`config.mk`:
```
export PLATFORM = asap7
export DESIGN_NAME = imm_unit
export DESIGN_NICKNAME = d
export VERILOG_FILES = /design/src/rtl/imm_unit.sv
export SDC_FILE = /design/constraint.sdc
export NUM_CORES = 1
export LEC_CHECK = 0
export ABC_AREA = 1
export BUFFER_PORTS_ARGS = -buffer_cell BUFx2_ASAP7_75t_R
export CORE_UTILIZATION = 50
export CORNER = BC
export CTS_CLUSTER_DIAMETER = 25
export DETAILED_ROUTE_END_ITERATION = 10
export PLACE_DENSITY = 0.79
export SLEW_MARGIN = 25
export SYNTH_ARGS = -nofsm -noshare
export SYNTH_HDL_FRONTEND = slang
export SYNTH_SLANG_ARGS = --single-unit
```
`constraint.sdc`:
```
# times in ps, capacitances in fF
create_clock -name clk -period 130 [get_ports clk]
set_input_delay 19.5 -clock clk [delete_from_list [all_inputs] [get_ports clk]]
set_output_delay 19.5 -clock clk [all_outputs]
set_load 0.5 [all_outputs]
```
`src/rtl/imm_unit.sv`:
```
// imm_unit: registered RV32I immediate generator (I/S/B/U/J formats).
// Define IMM_ZIMM_EN to decode immsrc=101 as the CSR zimm; otherwise it is reserved.
module imm_unit #(
    parameter int XLEN = 32
) (
    input  logic            clk,
    input  logic            rst,
    input  logic            in_valid,
    input  logic [24:0]     imm,
    input  logic [2:0]      immsrc,
    output logic [XLEN-1:0] immext,
    output logic            out_valid,
    output logic            illegal
);
    logic [XLEN-1:0] immext_q, immext_d, dec;
    logic            out_valid_q, out_valid_d, illegal_q, illegal_d, rsvd;
    logic            s;
    assign s = imm[24];
`ifdef IMM_ZIMM_EN
    assign rsvd = immsrc[2] & immsrc[1];
`else
    assign rsvd = immsrc[2] & (immsrc[1] | immsrc[0]);
`endif
    always_comb begin
        dec = immsrc == 3'b000 ? {{20{s}}, imm[24:13]} :
              immsrc == 3'b001 ? {{20{s}}, imm[24:18], imm[4:0]} :
              immsrc == 3'b010 ? {{19{s}}, imm[24], imm[0], imm[23:18], imm[4:1], 1'b0} :
              immsrc == 3'b011 ? {imm[24:5], 12'h000} :
              immsrc == 3'b100 ? {{11{s}}, imm[24], imm[12:5], imm[13], imm[23:14], 1'b0} :
`ifdef IMM_ZIMM_EN
              immsrc == 3'b101 ? {27'b0, imm[12:8]} :
`endif
              '0;
        immext_d    = in_valid ? dec : immext_q;
        illegal_d   = in_valid ? rsvd : illegal_q;
        out_valid_d = in_valid;
    end
    always_ff @(posedge clk) begin
        if (rst) begin
            immext_q    <= '0;
            out_valid_q <= 1'b0;
            illegal_q   <= 1'b0;
        end else begin
            immext_q    <= immext_d;
            out_valid_q <= out_valid_d;
            illegal_q   <= illegal_d;
        end
    end
    assign immext    = immext_q;
    assign out_valid = out_valid_q;
    assign illegal   = illegal_q;
endmodule

```
==> results.json, run 1 <==
{
  "outcome": "complete, no violations",
  "diodes": 0,
  "synthToLayoutAreaGrowth_pct": 31.83,
  "cpPeakStageDelay_ps": 44,
  "fin_ws_ps": 8.049,
  "setup_viol": 0,
  "num_rows": 27,
  "start_util_pct": 51.42,
  "post-route-min-period_ps": 122.0,
  "syn_nets": 254,
  "cts_htree_levels": 2,
  "drt_iter0_markers": 33,
  "grt_pass1_vias": 2133,
  "fin_skew_ps": 0,
  "switchingPower_mw": 0.2621,
  "cp-end-kind": "output port",
  "die_width_um": 9.419,
  "slew_headroom_pct": 75.89,
  "irDropWorstVdd_v": 0.006567,
  "wl_per_cell_um": 1.469,
  "final_max_slew_viol_count": 0,
  "power_frac_comb_pct": 23.5,
  "swShare_pct": 27.81,
  "power_density_nw_per_um2": 25970,
  "cp.required_ps": 111,
  "fin_hold_ws_ps": 2.173,
  "fmax_mhz": 8200,
  "p_int_mw": 0.6802,
  "hold-path-cell-count": 4,
  "p_seq_share_pct": 46.1,
  "final_cell_mix": "BUFx2 (91), INVx1 (38), DFFHQNx1 (34)",
  "grt_pass1_wl_um": 906,
  "firstDrtPassIters": 2,
  "ys_seq_elements": 34,
  "nets": 348,
  "path_delay_family": "flip-flops",
  "start_kind": "register",
  "place_ws_ps": -0.1742,
  "clock-sinks": 34,
  "m2_length_um": 191,
  "crit_chain": "INVx1 > BUFx2",
  "finalHoldViolCount": 0,
  "ys_seq_area_share_pct": 36.02,
  "ys_types": 21,
  "crit_buf_inv": 2,
  "layout_commonest_cell": "BUFx2",
  "routed_wl_um": 545,
  "ys_warn_count": 1,
  "critPathArrivalTime_ps": 102,
  "r2r_slack_ps": 41,
  "cp_max_fo": 2,
  "dieHeight_um": 9.419,
  "drv_cap": 0,
  "insertion_delay_ps": 36,
  "power_frac_clock_pct": 30.4,
  "dr_wl_m4_um": 57,
  "fin_cells": 371,
  "hold_class": "input pin to register",
  "period_share_pct": 93.81,
  "final_layout_size_suffix_gt1_share_pct": 39.75,
  "port_buffers": 64,
  "cts_hold_buffers": 22,
  "netlist_area_um2": 27.53,
  "grt_usage_pct": 7.977,
  "hold_end": "immext[15]",
  "syn_avg_cell_area_um2": 0.1234,
  "gp_congestion": 0.5170,
  "vias": 2125,
  "drcViolationCount": 0,
  "ant_nets": 0,
  "r2r-end": "immext[4]",
  "cts_buffers": 5,
  "r2r_cells": 3,
  "holdCritStartpoint": "imm[8]",
  "post-cts-setup-buffer-count": 0,
  "overflow": 0,
  "cp_slowest_cell": "DFFHQNx1",
  "r2r-start": "immext[4]",
  "core_um2": 53.54,
  "grt_max_degree": 20,
  "pin_count": 65,
  "cts.root.buffer_cell": "BUFx2",
  "finalPower_mw": 0.9424,
  "die_area_um2": 88.72,
  "hpwl_um": 408.7,
  "worstSetupPathType": "register to output port",
  "routed-wl-m3_um": 259,
  "p_leak_nw": 20.16,
  "viasPerCell": 5.728,
  "cts_tree": "done",
  "postSynthCellCount": 223,
  "cts_buffer_depth": 2,
  "dp_cells": 342,
  "clkTransAtPathRegs_ps": 24,
  "grt_setup_unrepaired": "no",
  "cts_resized": 0,
  "worst_pin_slew_ps": 77.14
}
-- final cells by class --
cell class | count | area, um2
Timing Repair Buffer | 101 | 7.815
Sequential cell | 34 | 9.914
Inverter | 39 | 1.735
Clock buffer | 7 | 0.8311
Multi-Input combinational cell | 136 | 14.42
Fill cell | 321 | 17.25
Tap cell | 54 | 1.575
-- routing by layer --
metal	vias to the layer above	part of all wire, %	track usage (%)
M1	890	-	-
M2	1063	35	15.47
M3	125	48	15.94
M4	47	10	3.633
M5	0	6.6	3.846
M6	0	0	0
M7	-	0	0
-- worst max path at each step --
stage | cells past startpoint | endpoint | slack, ps | start
final | 2 | immext[9] | 8 | immext[9]
after global routing | 2 | immext[7] | 3 | immext[7]
after CTS | 2 | immext[25] | 7 | immext[25]
after detailed placement | 5 | immext[29] | -0.2 | in_valid
after global placement | 5 | immext[9] | -1 | immsrc[1]
after floorplan | 6 | immext[12] | 6 | immsrc[0]
-- worst register-to-register path: stages, from the launching register on --
cell and delay, ps:
DFFHQNx1 42, AO21x1 20, AOI21x1 9, BUFx2 14
-- synthesized netlist by cell type, drive strengths merged --
library cell | n | area (um2)
OAI21 | 19 | 2.216
NAND3 | 1 | 0.2916
AO21 | 21 | 1.837
INV | 39 | 1.735
AND2 | 4 | 0.4082
NAND2 | 18 | 1.750
DFFHQN | 34 | 9.914
AO32 | 1 | 0.1166
OA21 | 7 | 0.7144
AND3 | 3 | 0.2624
AOI21 | 29 | 3.383
NOR2 | 27 | 2.479
NOR3 | 6 | 0.9623
BUF | 14 | 1.458
-- stage by stage --
| step | setup TNS, ps | utilization [%] | instance area [um2] |
|---|---|---|---|
| detailed placement | -0.1742 | 63.24 | 33.85 |
| global route | 0 | 67.78 | 36.29 |
| CTS | 0 | 67.78 | 36.29 |
| finish | 0 | 67.78 | 36.29 |
| global placement | -1.407 | 63.24 | 33.85 |
| floorplan | 0 | - | 27.53 |
-- sequential cells by signal, summed over array words and instances, names as in the netlist --
name / cells
immext: 32
out_valid: 1
illegal: 1
-- power by group through the flow --
| stage | sequential, mW | clock [mW] | combinational [mW] |
|---|---|---|---|
| global placement | 0.449 | 0 | 0.206 |
| floorplan | 0.448 | 0 | 0.140 |
| global route | 0.436 | 0.298 | 0.233 |
| detailed placement | 0.450 | 0 | 0.207 |
| CTS | 0.435 | 0.289 | 0.222 |
| finish | 0.435 | 0.286 | 0.222 |
-- kinds of logic (layout without fill, tap and decap cells) --
family | after synthesis | in the layout | share of synthesized area, %
DFF | 34 | 34 | 36.02
and+or+nand+nor | 59 | 59 | 22.35
AOI/OAI and AO/OA | 77 | 77 | 30.03
buffers and inverters | 53 | 147 | 11.60
Note: power is estimated with default switching activity, not from simulation.
==> run 2: changes to the inputs <==
--- a/config.mk
+++ b/config.mk
@@ -11,6 +11,7 @@
 export CORNER = BC
 export CTS_CLUSTER_DIAMETER = 25
 export DETAILED_ROUTE_END_ITERATION = 10
+export MAX_ROUTING_LAYER = M5
 export PLACE_DENSITY = 0.79
 export SLEW_MARGIN = 25
 export SYNTH_ARGS = -nofsm -noshare
==> run 2 against run 1 <==
  * Sequential power about the same
  * Power shrank 1.9%
  * Clock skew did not move
  * Count of clock-buffer cells in the layout increased by 1
  * Utilization decreased by 0.082 points
  * Routed wire length grew 0.92%
  * Non-clock buffer count unchanged
  * Sequential cell count did not move
  * Sequential share of layout area about the same
  * Critical path depth did not move
  * Worst setup slack got worse by 1.6 ps
  * Critical path type unchanged
  * Critical endpoint is now immext[27]
  * Largest power group unchanged
==> results.json, run 2 (synthesized netlist as in run 1, its figures left out) <==
{
  "tns_ps": 0,
  "finalHoldViolCount": 0,
  "drcViolationCount": 0,
  "routed_wl_um": 550,
  "clkTransAtPathRegs_ps": 24,
  "hold_end": "immext[15]",
  "final_area_um2": 36.25,
  "cp-end-kind": "output port",
  "r2r_cells": 3,
  "post-route-min-period_ps": 123.5,
  "hold-path-cell-count": 4,
  "switchingPower_mw": 0.2679,
  "path_delay_family": "flip-flops",
  "fmax_mhz": 8096,
  "hpwl_um": 416.4,
  "p_leak_nw": 20.06,
  "power_density_nw_per_um2": 25510,
  "final_layout_size_suffix_gt1_share_pct": 39.94,
  "p_int_mw": 0.6566,
  "cts.root.buffer_cell": "BUFx2",
  "holdCritStartpoint": "imm[8]",
  "cts_buffer_depth": 2,
  "gp_congestion": 0.5260,
  "drt_iter0_markers": 15,
  "worstSetupPathType": "register to output port",
  "utilization_pct": 67.70,
  "period_share_pct": 95.02,
  "start_kind": "register",
  "cp_slowest_cell": "DFFHQNx1",
  "cpPeakStageDelay_ps": 44,
  "core_um2": 53.54,
  "setup_viol": 0,
  "outcome": "complete, no violations",
  "grt_pass1_wl_um": 937,
  "drv_cap": 0,
  "final_cell_mix": "BUFx2 (92), INVx1 (38), DFFHQNx1 (34)",
  "dp_cells": 342,
  "die_width_um": 9.419,
  "critPathArrivalTime_ps": 104,
  "fin_cells": 372,
  "r2r_slack_ps": 41,
  "cp_max_fo": 2,
  "routed-wl-m3_um": 269,
  "grt_usage_pct": 10.71,
  "num_rows": 27,
  "die_area_um2": 88.72,
  "largest_reg_flops": 32,
  "pin_count": 65,
  "placed_area_um2": 33.85,
  "power_frac_comb_pct": 24.0,
  "cts_buffers": 5,
  "irDropWorstVdd_v": 0.005845,
  "ant_nets": 0,
  "insertion_delay_ps": 38,
  "dr_wl_m4_um": 42,
  "grt_setup_unrepaired": "no",
  "fin_skew_ps": 0,
  "cp.required_ps": 111,
  "overflow": 0,
  "synthToLayoutAreaGrowth_pct": 31.67,
  "finalPower_mw": 0.9245,
  "cts_htree_levels": 2,
  "power_frac_clock_pct": 29.0,
  "start_util_pct": 51.42,
  "layout_commonest_cell": "BUFx2",
  "grt_pass1_vias": 2198,
  "num-fill-cells": 302,
  "clock-sinks": 34,
  "p_seq_share_pct": 47.0,
  "slew_headroom_pct": 75.89,
  "crit_buf_inv": 2,
  "wl_per_cell_um": 1.478,
  "hold_class": "input pin to register",
  "firstDrtPassIters": 2,
  "swShare_pct": 28.98,
  "r2r-start": "immext[1]",
  "dieHeight_um": 9.419,
  "port_buffers": 64,
  "worst_pin_slew_ps": 77.15,
  "crit_chain": "INVx1 > BUFx2",
  "nets": 348,
  "diodes": 0,
  "m2_length_um": 203,
  "grt_max_degree": 20,
  "viasPerCell": 5.648,
  "final_max_slew_viol_count": 0,
  "r2r-end": "immext[1]",
  "cts_tree": "done",
  "vias": 2101
}
run 2: changes by cell type in the layout (fill, tap and decap cells not counted), sizes merged:
cell,delta
BUF,+1
run 2: worst min-delay path, delay by kind of cell:
family	cells	cell delay [ps]
AO/OA/AOI/OAI	2	11
buffers and inverters	2	23
run 2: final cells by class:
type	instances	area (um2)	area share (%)
Clock buffer	8	0.7873	2.172
Inverter	39	1.735	4.787
Multi-Input combinational cell	136	14.42	39.78
Sequential cell	34	9.914	27.35
Tap cell	54	1.575	4.344
Timing Repair Buffer	101	7.815	21.56
run 2: repair_timing:
item / CTS / global route
setup buffers: 0 / 0
resized for setup: 0 / 0
endpoints found under the hold margin: 18 / 0
hold buffers: 22 / 0
run 2: power by group through the flow:
stage | Combinational [mW] | Sequential (mW) | Clock [mW]
global route | 0.233 | 0.436 | 0.280
floorplan | 0.140 | 0.448 | 0
CTS | 0.223 | 0.435 | 0.269
detailed placement | 0.208 | 0.450 | 0
global placement | 0.206 | 0.449 | 0
finish | 0.222 | 0.435 | 0.268
run 2: how the worst max path moves through the flow:
| stage | start | to | slack (ps) | depth (start not counted) |
|---|---|---|---|---|
| final | immext[27] | immext[27] | 6 | 2 |
| after global routing | immext[29] | immext[29] | 2 | 2 |
| after CTS | immext[27] | immext[27] | 5 | 2 |
| after detailed placement | immsrc[1] | immext[9] | -1 | 5 |
| after global placement | immsrc[1] | immext[9] | -1 | 5 |
| after floorplan | immsrc[0] | immext[12] | 6 | 6 |
run 2: routing by layer:
metal | share of wire (%) | GRT usage (%) | vias to the layer above
M5 | 6.0 | 3.505 | 0
M4 | 7.6 | 2.655 | 48
M7 | 0 | - | -
M3 | 49 | 17.05 | 112
M1 | - | - | 891
M6 | 0 | - | 0
M2 | 37 | 16.70 | 1050
run 2: per-stage QoR:
| stage | worst slack [ps] | hold slack (ps) |
|---|---|---|
| floorplan | 5.618 | 19.73 |
| global route | 1.942 | 0.9935 |
| CTS | 5.417 | 1.514 |
| detailed placement | -1.383 | 32.87 |
| global placement | -1.387 | 32.67 |
| finish | 6.481 | 1.902 |
